$ cat src/rtl/metro_mpi_pkg.sv
// Shared types and sizing helpers for the Metro-MPI link endpoint.
// Latency: n/a (declarations only).
// Backpressure: n/a.
//
// Contents: default flit width, default receive depth, flit_t, and cnt_w()
// which sizes an occupancy counter able to hold 0..depth inclusive.
package metro_mpi_pkg;

  localparam int FLIT_W           = 64;
  localparam int RX_DEPTH_DEFAULT = 4;

  typedef logic [FLIT_W-1:0] flit_t;

  // Occupancy counters must represent DEPTH itself (full), hence depth+1.
  function automatic int cnt_w(input int depth);
    return $clog2(depth + 1);
  endfunction

endpackage

$ cat src/rtl/metro_sync_fifo.sv
// Synchronous FIFO with registered storage, pointers and occupancy count.
// Latency: a push in cycle N is visible at head_o from cycle N+1 (no fall-through).
// Backpressure: none internally; caller must not push when full_o or pop when empty_o.
//
// Ports:
//   clk_i, rstn_i      clock, asynchronous active-low reset (clears storage too)
//   push_i, data_i     write request and payload
//   pop_i              read request, advances head
//   head_o             entry at read pointer (raw, not qualified by empty)
//   count_o            current occupancy, 0..DEPTH
//   full_o, empty_o    occupancy flags
module metro_sync_fifo
  import metro_mpi_pkg::*;
#(
  parameter int DATA_W = FLIT_W,
  parameter int DEPTH  = RX_DEPTH_DEFAULT
) (
  input  logic                      clk_i,
  input  logic                      rstn_i,
  input  logic                      push_i,
  input  logic [DATA_W-1:0]         data_i,
  input  logic                      pop_i,
  output logic [DATA_W-1:0]         head_o,
  output logic [cnt_w(DEPTH)-1:0]   count_o,
  output logic                      full_o,
  output logic                      empty_o
);

  localparam int PTR_W = $clog2(DEPTH);
  localparam int CNT_W = cnt_w(DEPTH);

  // Power-of-two depth lets the pointers wrap by plain overflow.
  if (DEPTH < 2 || (DEPTH & (DEPTH - 1)) != 0) begin : g_bad_depth
    $error("metro_sync_fifo: DEPTH must be a power of two >= 2");
  end

  logic [DATA_W-1:0] mem_q [DEPTH];
  logic [PTR_W-1:0]  wr_ptr_q, wr_ptr_d;
  logic [PTR_W-1:0]  rd_ptr_q, rd_ptr_d;
  logic [CNT_W-1:0]  count_q, count_d;

  always_comb begin
    wr_ptr_d = wr_ptr_q;
    rd_ptr_d = rd_ptr_q;
    if (push_i) wr_ptr_d = wr_ptr_q + PTR_W'(1);
    if (pop_i)  rd_ptr_d = rd_ptr_q + PTR_W'(1);
    count_d = count_q + CNT_W'(push_i) - CNT_W'(pop_i);
  end

  always_ff @(posedge clk_i or negedge rstn_i) begin
    if (!rstn_i) begin
      for (int i = 0; i < DEPTH; i++) mem_q[i] <= '0;
      wr_ptr_q <= '0;
      rd_ptr_q <= '0;
      count_q  <= '0;
    end else begin
      if (push_i) mem_q[wr_ptr_q] <= data_i;
      wr_ptr_q <= wr_ptr_d;
      rd_ptr_q <= rd_ptr_d;
      count_q  <= count_d;
    end
  end

  assign head_o  = mem_q[rd_ptr_q];
  assign count_o = count_q;
  assign full_o  = (count_q == CNT_W'(DEPTH));
  assign empty_o = (count_q == '0);

  a_count_bound: assert property (@(posedge clk_i) disable iff (!rstn_i)
    count_q <= CNT_W'(DEPTH));
  a_no_push_full: assert property (@(posedge clk_i) disable iff (!rstn_i)
    !(push_i && full_o));
  a_no_pop_empty: assert property (@(posedge clk_i) disable iff (!rstn_i)
    !(pop_i && empty_o));

endmodule

$ cat src/rtl/metro_credit_rx.sv
// Credit-based link receiver: buffers link flits, hands them to a valid/ready consumer.
// Latency: flit visible one cycle after arrival; yummy (credit) one cycle after each pop.
// Backpressure: consumer stalls via ready_i; link is credit-limited, a flit arriving full is dropped and flagged.
//
// Ports:
//   clk_i, rstn_i        clock, asynchronous active-low reset
//   rank_i               rank of this process; block only acts when it equals RX_RANK
//   valid_i, data_i      inbound link flit
//   yummy_o              one-cycle credit return per consumed flit
//   valid_o, data_o      head flit to consumer (data_o forced 0 when not valid)
//   ready_i              consumer accepts head flit
//   count_o              FIFO occupancy
//   overflow_o           sticky: flit arrived while FIFO full
module metro_credit_rx
  import metro_mpi_pkg::*;
#(
  parameter int DATA_W  = FLIT_W,
  parameter int DEPTH   = RX_DEPTH_DEFAULT,
  parameter int RX_RANK = 0
) (
  input  logic                     clk_i,
  input  logic                     rstn_i,
  input  int                       rank_i,
  input  logic                     valid_i,
  input  logic [DATA_W-1:0]        data_i,
  output logic                     yummy_o,
  output logic                     valid_o,
  output logic [DATA_W-1:0]        data_o,
  input  logic                     ready_i,
  output logic [cnt_w(DEPTH)-1:0]  count_o,
  output logic                     overflow_o
);

  logic              active;
  logic              push;
  logic              pop;
  logic              full;
  logic              empty;
  logic [DATA_W-1:0] head;
  logic              yummy_q, yummy_d;
  logic              overflow_q, overflow_d;

  assign active = (rank_i == RX_RANK);

  // Inactive ranks freeze: no push, no pop, no overflow update.
  assign push    = active & valid_i & ~full;
  assign valid_o = active & ~empty;
  assign pop     = valid_o & ready_i;
  assign data_o  = valid_o ? head : '0;

  metro_sync_fifo #(
    .DATA_W (DATA_W),
    .DEPTH  (DEPTH)
  ) u_fifo (
    .clk_i   (clk_i),
    .rstn_i  (rstn_i),
    .push_i  (push),
    .data_i  (data_i),
    .pop_i   (pop),
    .head_o  (head),
    .count_o (count_o),
    .full_o  (full),
    .empty_o (empty)
  );

  // A flit while full means the sender spent a credit it did not hold.
  always_comb begin
    yummy_d    = pop;
    overflow_d = overflow_q | (active & valid_i & full);
  end

  always_ff @(posedge clk_i or negedge rstn_i) begin
    if (!rstn_i) begin
      yummy_q    <= 1'b0;
      overflow_q <= 1'b0;
    end else begin
      yummy_q    <= yummy_d;
      overflow_q <= overflow_d;
    end
  end

  // Credit pulse is suppressed on a non-matching rank like every other output.
  assign yummy_o    = active & yummy_q;
  assign overflow_o = overflow_q;

endmodule

$ cat config.mk
export PLATFORM = asap7
export DESIGN_NAME = metro_credit_rx
export DESIGN_NICKNAME = d
export VERILOG_FILES = /design/src/rtl/metro_mpi_pkg.sv /design/src/rtl/metro_sync_fifo.sv /design/src/rtl/metro_credit_rx.sv
export SDC_FILE = /design/constraint.sdc
export NUM_CORES = 1
export LEC_CHECK = 0
export BUFFER_PORTS_ARGS = -buffer_cell BUFx2_ASAP7_75t_R
export CELL_PAD_IN_SITES_DETAIL_PLACEMENT = 1
export CELL_PAD_IN_SITES_GLOBAL_PLACEMENT = 2
export CORE_UTILIZATION = 40
export CORNER = BC
export DETAILED_ROUTE_END_ITERATION = 10
export PLACE_DENSITY = 0.86
export SETUP_SLACK_MARGIN = 40.0
export SYNTH_ARGS = -nofsm -noshare
export SYNTH_HDL_FRONTEND = slang
export SYNTH_SLANG_ARGS = --single-unit
$ cat constraint.sdc
# times in ps, capacitances in fF
create_clock -name clk_i -period 340 [get_ports clk_i]
set_input_delay 68 -clock clk_i [delete_from_list [all_inputs] [get_ports clk_i]]
set_output_delay 68 -clock clk_i [all_outputs]
set_load 2 [all_outputs]
; Yosys cells after proc, flatten, opt, wreduce, memory -nomap -nowiden
; Index checks and enable logic that the tools add are counted.
[classes]
addsub = 4
multipliers = 0
n_div = 0
magnitude_cmp = 3
n_eq_ne = 1
n_shift = 0
mux = 7
bitwise = 11
n_reduce_logical = 3
[op_table]
columns = operator, count
row1 = 256-bit bitwise mux, 1
row2 = 64-bit two-way mux, 4
row3 = 64-bit binary-select mux with 2-bit select, 1
row4 = 64-bit demux with 2-bit select, 1
row5 = 32-bit logical NOT, 1
row6 = 1-bit bitwise AND, 6
row7 = "3-bit greater-or-equal comparator, second input constant", 2
row8 = 2-bit NOT with 3-bit output, 2
row9 = "2-bit by 1-bit adder with 2-bit output, second input constant", 2
row10 = 3-bit by 1-bit adder with 3-bit output, 1
row11 = "3-bit equality test, second input constant", 1
row12 = 3-bit logical NOT, 1
row13 = "3-bit by 1-bit < comparator with 1-bit output, second input constant", 1
row14 = 3-bit by 1-bit subtractor with 3-bit output, 1
row15 = 1-bit NOT, 2
row16 = 1-bit logical AND, 1
row17 = 1-bit bitwise OR, 1
[totals]
register_bits = 265
latchBits = 0
ram_bits = 0
rom_bits = 0
out_inout_bits = 70
wordCells = 38
memories = 0

; Logic depth before layout (Yosys ltp)
; Gate-level depths: netlist of the first run.
[logic_depth]
word_depth = 6
ltp_mapped = 10
depth_no_buf = 8

; Cells and area by module
; Synthesis of the first run repeated with hierarchy kept, for this count alone.
[hier_totals]
cells_unflattened = 1456
hier_area_um2 = 212.285
[by_module_without_submodules]
columns = module, instances, cells_each, area_per_inst_um2, seq_area_each_um2
row1 = metro_sync_fifo, 1, 1356, 199.615, 99.698
row2 = metro_credit_rx, 1, 100, 12.670, 0.758

; Worst setup path before layout of the first run
; OpenSTA, ideal clock, no wires.
[synth_path]
kind = input to register
startpoint = input rank_i[13] (netlist bit)
endpoint = register u_fifo.count_q[2] (netlist: u_fifo.count_o[2])
setup_time_ps = 14.7
arrival_ps = 275.5
required_time_ps = 325.3
setup_slack_ps = 49.8
path_stages = 10
path_cell_list = OR4x1 > NOR2x1 > AND4x1 > BUFx3 > BUFx2 > BUFx2 > AND3x1 > FAx1 > XNOR2x2 > XNOR2x2
[synth_via]
elab_chain_len = 5
[synth_lines]
columns = item, line
row1 = "start, declared", metro_credit_rx.sv:23  ; input int rank_i,
row2 = 32-bit logical NOT *, metro_credit_rx.sv:43  ; assign active = (rank_i == RX_RANK);
row3 = 1-bit bitwise AND (2 in series), metro_credit_rx.sv:46  ; assign push = active & valid_i & ~full;
row4 = 3-bit by 1-bit adder with 3-bit output, metro_sync_fifo.sv:47  ; count_d = count_q + CNT_W'(push_i) - CNT_W'(pop_i);
row5 = 3-bit by 1-bit subtractor with 3-bit output *, metro_sync_fifo.sv:47
row6 = named net u_fifo.count_d[2], metro_sync_fifo.sv:40  ; logic [CNT_W-1:0] count_q, count_d;
row7 = "end signal, assigned", metro_sync_fifo.sv:60  ; count_q <= count_d;
row8 = "end, declared", metro_sync_fifo.sv:40
; Mark *: on every way through the listed nets, which the timed path passes. The rest lies on a longest branch.
; A chain may end at the register's enable or synchronous reset.

; Final worst setup path of the first run
[layout_path]
startpoint = register u_fifo.count_q[0] (netlist: u_fifo.count_o[0])
endpoint = output data_o[48]
[layout_via]
elab_chain_len = 4
[layout_lines]
columns = item, line
row1 = 3-bit logical NOT, metro_sync_fifo.sv:67  ; assign empty_o = (count_q == '0);
row2 = 1-bit NOT, metro_credit_rx.sv:47  ; assign valid_o = active & ~empty;
row3 = 1-bit bitwise AND, metro_credit_rx.sv:47
row4 = 64-bit two-way mux, metro_credit_rx.sv:49  ; assign data_o = valid_o ? head : '0;
row5 = "end, declared", metro_credit_rx.sv:28  ; output logic [DATA_W-1:0] data_o,
; Every way passes these cells.

==> reports/qor.yml, run 1 <==
status: "finished, final reports clean"
postSynth.asyncResetShare_pct: 100.0
wl_m2_mm: 2.257
slew_viol_final: 0
finalClockSkew_ps: 5.499
tightest_slew_ps: 269.0
vias: 16480
drive_gt1_share_pct: 39.02
root_buffer: "BUFx8"
antenna_cells: 0
max-slew-margin-rel_pct: 15.93
start_util_pct: 40.64
nets: 2049
switching_power_uw: 506.3
grt_setup_unrepaired: "yes"
clockBufferDepth: 3
setup_viol: 0
cpMaxStageDelayCell: "DFFASRHQNx1"
hold_class: "input pin to asynchronous set/reset pin"
syn_area_um2: 211.5
cts_htree_levels: 1
min_period_ps: 312.4
tritoncts: "done"
die_x_um: 25.00
p_clk_share_pct: 56.3
dieHeight_um: 25.00
wl_m4_um: 597
critPathCaptureType: "output port"
arrival_ps: 244
synthCells: 1563
synth_seq_cells: 265
wirelength_mm: 6.100
ys_warn_count: 1
clk_latency_ps: 64
path_cells: "AND3x1 > INVx1 > AND5x2 > BUFx12f > OA21x2 > BUFx2"
drc: 0
timing_worst_setup_path_type: "flip-flop to output port"
place_ws_ps: 29.41
hold_buffers: 0
gp_congestion: 0.5509
hold_viol: 0
cp_slowest_stage_delay_ps: 45
finalSetupTns_ps: 0
areaGrowthSynthToFinish_pct: 17.75
drtIter0Drc: 327
power_density_nw_per_um2: 6876
grt_pass1_vias: 15300
wl_m3_mm: 3.086
grt_first_pass_wirelength_mm: 9.040
grt_usage_pct: 11.64
cap_viol_max_count: 0
ios: 170
synth_area_per_cell_um2: 0.1353
die-area_um2: 624.8
switching_share_pct: 29.56
ant_nets: 0
cp.buffers_inverters: 3
numPortBuffers: 169
crit_required_ps: 272
dp_hpwl_mm: 3.439
leakage_nw: 154.2
peakVddDrop_mv: 3.773
numCtsBuffers: 16
post_drt_wl_per_cell_um: 2.869
seqPwrFrac_pct: 37.2
fmaxAchievable_mhz: 3201
clk_pin_slew_worst_paths_ps: 13
timing.final.ws_setup_ps: 27.58
drtPass1Iterations: 3
ys.flop_type: "DFFASRHQNx1"
synth_cell_types: 25
core_area_um2: 520.5
grt_overflow: 0
ys_seq_area_share_pct: 47.49
rows: 84
combPwrFrac_pct: 6.5
r2r_setup_slack_ps: 67
grt_max_degree: 89
min_period_over_period_pct: 91.89
startpoint_type: "flip-flop"
crit_family: "simple AND/OR/NAND/NOR gates"
crit_fanout: 27
p_int_mw: 1.206
cts.sinks: 265
viasPerCell: 7.751
[Yosys cell counts (8+ instances only)]
master,instances,share of area (%)
OA21x2,321,15
INVx1,266,5.5
DFFASRHQNx1,265,47
NAND2x1,134,5.5
AO21x1,130,5.4
OA211x2,129,7.1
BUFx2,126,4.3
OR4x1,75,3.6
OR3x1,64,2.6
BUFx6f,10,0.69
NOR2x1,8,0.33
[registers in the layout, indices dropped and copies added, names as in the netlist]
register,count
u_fifo.count_o,3
overflow_o,1
yummy_q,1
u_fifo.wr_ptr_q,2
u_fifo.rd_ptr_q,2
u_fifo.mem_q,256
[kinds of logic (layout without fill, tap and decap cells)]
kind of cell / after synthesis / in the layout / synth area share (%)
and+or+nand+nor: 300 / 300 / 13.07
other: 1 / 265 / 0.02068
adders and majority gates: 1 / 1 / 0.09649
AOI/OAI and AO/OA: 582 / 582 / 28.09
buffers and inverters: 408 / 539 / 10.78
DFF: 265 / 265 / 47.49
xor gates and xnor gates: 6 / 6 / 0.4549
[stage by stage]
stage          util [%]  hold WS [ps]  std cells  area (µm²)  power, mW
5_1_grt           47.85         15.12       2126       249.1      1.756
3_3_place_gp      45.21         48.58       2068       235.3     0.7629
6_report          47.85         7.764       2126       249.1      1.713
2_1_floorplan         -         47.56       1827       223.1     0.6904
3_5_place_dp      45.21         48.53       2068       235.3     0.7634
4_1_cts           47.47         16.68       2113       247.1      1.719
[area by class of cell]
cell class / count / area [µm²]
Inverter: 266 / 11.63
Clock buffer: 28 / 6.707
Tie cell: 265 / 11.59
Multi-Input combinational cell: 889 / 89.81
Fill cell: 3452 / 271.4
Timing Repair Buffer: 245 / 23.98
Tap cell: 168 / 4.899
Sequential cell: 265 / 100.5
[layer usage]
layer / share of wire (%) / GRT usage, % / up-vias
M1: - / - / 5739
M2: 37 / 27.18 / 9556
M3: 51 / 25.17 / 1063
M4: 9.8 / 2.260 / 118
M5: 2.6 / 1.894 / 3
M6: 0.033 / 0 / 0
M7: 0 / 0 / -
[cell usage in the layout (no fill, tap or decap), types with 2 or more instances in the layout]
master,n
AND4x2,3
BUFx6f,26
OR2x2,5
INVx1,266
OR4x1,74
XNOR2x2,5
BUFx5,2
BUFx12f,10
DFFASRHQNx1,265
NAND2x2,22
BUFx12,3
AND3x1,6
OA211x2,129
TIEHIx1,265
AND5x2,2
NOR2x1,7
BUFx10,3
BUFx4f,4
BUFx3,32
AO21x1,130
BUFx16f,17
NAND2x1,112
BUFx8,8
BUFx2,167
OA21x2,321
OR3x1,64
[path summary, 6_finish.rpt]
path                                   startpoint                end  cells past startpoint
min in group clk_i                     data_i[13]   u_fifo.mem_q[77]                      2
worst min register to register  u_fifo.mem_q[177]  u_fifo.mem_q[177]                      2
worst min-delay path                       rstn_i  u_fifo.mem_q[226]                      1
worst max-delay path            u_fifo.count_o[0]         data_o[48]                      6
max in group asynchronous                  rstn_i  u_fifo.mem_q[124]                      2
worst max register to register  u_fifo.count_o[1]   u_fifo.mem_q[74]                      7
[repair_timing]
| action | CTS | global route |
|---|---|---|
| resized for setup | 63 | 11 |
| endpoints found under the setup margin | 65 | 64 |
| setup buffers | 6 | 9 |
| endpoints found under the hold margin | 0 | 0 |
| pin swaps | 28 | 8 |
| gates cloned | 11 | 4 |
[power groups by stage]
stage | clock network (mW) | logic (mW) | registers (mW)
final | 0.964 | 0.111 | 0.637
after global routing | 1.00 | 0.118 | 0.636
after CTS | 0.971 | 0.110 | 0.638
after detailed placement | 0 | 0.110 | 0.654
after global placement | 0 | 0.109 | 0.654
after floorplan | 0 | 0.0366 | 0.654
No activity file was read; power rests on OpenSTA's default activity.
==> run 2, diff against run 1 <==
CORE_UTILIZATION = 41   (was 40)
SYNTH_HIERARCHICAL = 1   (was unset)
SYNTH_MINIMUM_KEEP_SIZE = 0   (was unset)
==> reports/qor.yml, run 2 <==
status: "finished, final reports clean"
finalClockSkew_ps: 7.203
clk_latency_ps: 66
power_density_nw_per_um2: 7838
largest_reg_flops: 256
ys.flop_type: "DFFASRHQNx1"
grt_setup_unrepaired: "yes"
cts_htree_levels: 1
slew_viol_final: 0
path_cells: "BUFx6f > BUFx6f > BUFx16f > NAND2x1 > OA211x2 > AO21x1 > AND2x4 > BUFx2"
ant_nets: 0
post_drt_wl_per_cell_um: 2.373
drtIter0Drc: 234
drive_gt1_share_pct: 38.27
synth_seq_cells: 265
fmaxAchievable_mhz: 3054
synth_area_per_cell_um2: 0.1458
leakage_nw: 165.1
max-slew-margin-rel_pct: 37.63
synth_cell_types: 26
clockBufferDepth: 3
wirelength_mm: 4.877
syn_area_um2: 212.3
postSynth.asyncResetShare_pct: 100.0
die-area_um2: 612.8
root_buffer: "BUFx8"
numPortBuffers: 169
synth_most_common_cell: "DFFASRHQNx1"
finalSetupTns_ps: 0
tritoncts: "done"
fin_util_pct: 48.66
final_cell_mix: "DFFASRHQNx1 (265), TIEHIx1 (265), NOR2x1 (261)"
grt_overflow: 0
ys_seq_area_share_pct: 47.32
dieHeight_um: 24.75
crit_fanout: 18
yosys.area.top_type_share_pct: 47.32
arrival_ps: 259
ys_warn_count: 33
drc: 0
grt_first_pass_wirelength_mm: 7.500
crit_family: "buffers and inverters"
grt_pass1_vias: 13920
dp_hpwl_mm: 3.048
crit_required_ps: 272
grt_max_degree: 80
cp_slowest_stage_delay_ps: 43
core_area_um2: 508.3
cap_viol_max_count: 0
cp.buffers_inverters: 4
rows: 83
ios: 170
synth.area.top_cells: "DFFASRHQNx1 (47%), NOR2x1 (11%), AO21x2 (11%), AO21x1 (6.5%), AND2x2 (3.7%)"
start_util_pct: 41.77
cpMaxStageDelayCell: "DFFASRHQNx1"
clk_pin_slew_worst_paths_ps: 15
hold_viol: 0
nets: 1980
vias: 14110
synth_commonest_cells: "DFFASRHQNx1 (265), NOR2x1 (263), AO21x2 (225)"
gp_congestion: 0.5387
min_period_over_period_pct: 96.31
viasPerCell: 6.867
timing_worst_setup_path_type: "flip-flop to output port"
yosysTopAreaCell: "DFFASRHQNx1"
numCtsBuffers: 16
cts.sinks: 265
grt_usage_pct: 9.471
areaGrowthSynthToFinish_pct: 16.50
synthCells: 1456
antenna_cells: 0
die_x_um: 24.75
setup_viol: 0
startpoint_type: "flip-flop"
crit_path_frequent_cell: "BUFx6f"
tightest_slew_ps: 199.6
largest-register: "u_fifo/mem_q"
min_period_ps: 327.5
critPathCaptureType: "output port"
peakVddDrop_mv: 3.697
drtPass1Iterations: 4
hold_class: "input pin to asynchronous set/reset pin"
==> run 2: cell count changes after synthesis, moves of 25 or more <==
cell     before  now
AO21x1      130  158
BUFx12f       0   25
OA211x2     129   64
INVx1       266  137
BUFx2       126   31
NOR2x1        8  263
OR3x1        64    4
AND2x2        1   90
AND2x4        0   40
NAND2x1     134   65
AO21x2        0  225
OR4x1        75   10
OA21x2      321    3
==> run 2: kinds of logic after synthesis <==
group                     Yosys count  synth area share, %
AOI/OAI and AO/OA                 450                20.99
xor gates and xnor gates            7               0.5288
buffers and inverters             246                9.615
DFF                               265                47.32
other                               2              0.04121
and+or+nand+nor                   486                21.50
==> run 2: final cells by class <==
class / instances / area, µm²
repair buffers: 250 / 26.33
tie cells: 265 / 11.59
clock inverters: 3 / 0.2333
clock buffers: 24 / 6.153
multi-input cells: 943 / 91.58
well taps: 166 / 4.841
inverters: 139 / 6.138
fillers: 3344 / 260.9
flip-flops and latches: 265 / 100.5
==> run 2: power breakdown <==
group          leakage (nW)  internal (mW)  switching (mW)
Combinational           127         0.0258          0.0757
Sequential             32.4          0.908   0.00000000444
Clock                  6.19          0.506           0.423
Total                   165           1.44           0.499
==> run 2: worst paths after layout <==
kind / startpoint / end / slack (ps) / depth (start not counted)
max: u_fifo/rd_ptr_q[1] / data_o[51] / 13 / 8
min: rstn_i / u_fifo/mem_q[17] / 11 / 1
max reg2reg: u_fifo/count_o[0] / u_fifo/mem_q[254] / 61 / 9
min reg2reg: overflow_o / overflow_o / 47 / 2
max in group asynchronous: rstn_i / u_fifo/mem_q[254] / 215 / 2
min in group clk_i: data_i[6] / u_fifo/mem_q[70] / 18 / 2
==> run 2: what timing repair did <==
item | 4_1_cts | 5_1_grt
gates cloned | 15 | 1
hold buffers | 0 | 0
setup buffers | 11 | 2
resized for setup | 78 | 26
pin swaps | 2 | 4
setup endpoints to repair | 64 | 64
==> run 2: per-stage QoR <==
step	setup slack (ps)	power (mW)	hold WS [ps]	instance area, µm²	cells
after detailed placement	24.15	1.031	46.79	233.5	1999
after CTS	12.65	1.948	14.15	245.9	2052
after floorplan	69.15	0.9591	46.53	223.8	1719
after global placement	25.21	1.031	46.79	233.5	1999
after global routing	7.745	1.986	9.635	247.3	2055
final	12.54	1.938	10.68	247.3	2055
==> run 2: per-layer routing <==
metal	routed length (µm)	up-vias	track usage, %
M2	1934	8092	21.92
M6	0	0	0
M7	0	-	0
M1	-	5260	-
M4	328	129	1.905
M5	125	0	1.500
M3	2489	631	20.64
==> run 3, diff against run 2 <==
PLACE_DENSITY = unset   (was 0.86)
PLACE_DENSITY_LB_ADDON = 0.1   (was unset)
==> reports/qor.yml, run 3 (synthesis results as in run 2) <==
status: "finished, final reports clean"
drtIter0Drc: 329
multiInputGateArea_um2: 91.56
power_density_nw_per_um2: 7619
finalSetupTns_ps: 0
ios: 170
areaGrowthSynthToFinish_pct: 18.19
fmaxAchievable_mhz: 3126
max-slew-margin-rel_pct: 48.41
crit_required_ps: 272
arrival_ps: 252
rows: 83
p_int_mw: 1.407
drc: 0
switching_power_uw: 504.0
grt_overflow: 0
nets: 1991
viasPerCell: 6.913
core_area_um2: 508.3
hold_class: "input pin to asynchronous set/reset pin"
cts_htree_levels: 1
dieHeight_um: 24.75
post_drt_wl_per_cell_um: 2.429
timing_worst_setup_path_type: "flip-flop to output port"
grt_pass1_vias: 13690
critPathCapture: "data_o[37]"
reg2reg_from: "u_fifo/count_o[0]"
tritoncts: "done"
start_util_pct: 41.77
switching_share_pct: 26.36
r2r-end: "u_fifo/mem_q[223]"
root_buffer: "BUFx8"
largest-register: "u_fifo/mem_q"
ant_nets: 0
setup_viol: 0
min_period_over_period_pct: 94.10
hold_viol: 0
grt_max_degree: 81
wirelength_mm: 5.021
fillers: 3331
placed_area_um2: 232.6
drtPass1Iterations: 5
crit_fanout: 6
die-area_um2: 612.8
fin_area_um2: 250.9
clk_latency_ps: 66
area.sequential_um2: 100.5
min_period_ps: 319.9
seqPwrFrac_pct: 47.5
place_ws_ps: 22.88
grt_setup_unrepaired: "yes"
finalClockSkew_ps: 6.705
dp_hpwl_mm: 2.999
tightest_slew_ps: 165.1
clockBufferDepth: 3
drive_gt1_share_pct: 38.66
p_clk_share_pct: 47.4
leakage_nw: 171.1
critPathCaptureType: "output port"
numPortBuffers: 169
final_cell_mix: "DFFASRHQNx1 (265), TIEHIx1 (265), NOR2x1 (262)"
timing.final.ws_setup_ps: 20.05
cap_viol_max_count: 0
die_x_um: 24.75
gp_congestion: 0.5320
cts.sinks: 265
r2r_setup_slack_ps: 63
r2r_cells: 8
startpoint_type: "flip-flop"
grt_first_pass_wirelength_mm: 7.587
numCtsBuffers: 16
grt_usage_pct: 9.659
p_total_mw: 1.912
largest_reg_flops: 256
vias: 14290
slew_viol_final: 0
peakVddDrop_mv: 4.036
startpoint: "u_fifo/rd_ptr_q[1]"
antenna_cells: 0
clk_pin_slew_worst_paths_ps: 13
combPwrFrac_pct: 5.1
[run 3: layer usage]
metal  wire (µm)  vias to the layer above  global-route usage (%)
M4           271                      134                   1.539
M7             0                        -                       0
M1             -                     5283                       -
M5           165                        0                   2.177
M6             0                        0                       0
M3          2388                      586                   19.55
M2          2195                     8286                   23.96
[run 3: what timing repair did]
item / in CTS / in global routing
hold buffers: 0 / 0
gates cloned: 24 / 7
pin swaps: 9 / 11
endpoints found under the setup margin: 64 / 64
setup buffers: 12 / 2
endpoints found under the hold margin: 0 / 0
gates resized for setup: 177 / 38
[run 3: power by group through the flow]
stage	Sequential, mW	Clock, mW	Combinational, mW
6_report	0.908	0.906	0.0982
4_1_cts	0.908	0.919	0.0981
3_3_place_gp	0.930	0	0.0980
2_1_floorplan	0.930	0	0.0288
3_5_place_dp	0.930	0	0.0979
5_1_grt	0.906	0.949	0.106
[run 3: worst min path at each step]
stage | startpoint | to | slack, ps
after floorplan | u_fifo/mem_q[231] | u_fifo/mem_q[231] | 47
after global placement | overflow_o | overflow_o | 46
after detailed placement | overflow_o | overflow_o | 46
after CTS | rstn_i | u_fifo/mem_q[177] | 4
after global routing | rstn_i | u_fifo/mem_q[177] | 4
final | rstn_i | u_fifo/mem_q[177] | 7
[run 3: layout make-up]
cell class | instances | area share, %
sequential | 265 | 40.04
tap | 166 | 1.929
timing repair buffer | 260 | 11.98
timing repair inverter | 1 | 0.02906
tie | 265 | 4.620
clock buffer | 24 | 2.324
inverter | 139 | 2.452
multi-input combinational | 943 | 36.49
clock inverter | 4 | 0.1278
[run 3: worst max-delay path, cell delays in order, from the launching register on]
cell         delay (ps)
DFFASRHQNx1          46
BUFx3                20
BUFx12f              17
BUFx16f              17
NAND2x1               6
OA211x2              25
AO21x1               18
AND2x4               16
BUFx6f               12
[run 3: stage by stage]
step           instances  utilization [%]  hold slack (ps)
3_3_place_gp        1994            45.77            46.47
3_5_place_dp        1994            45.77            46.30
4_1_cts             2058            48.87            4.351
5_1_grt             2067            49.36            3.827
2_1_floorplan       1719                -            46.53
6_report            2067            49.36            6.822
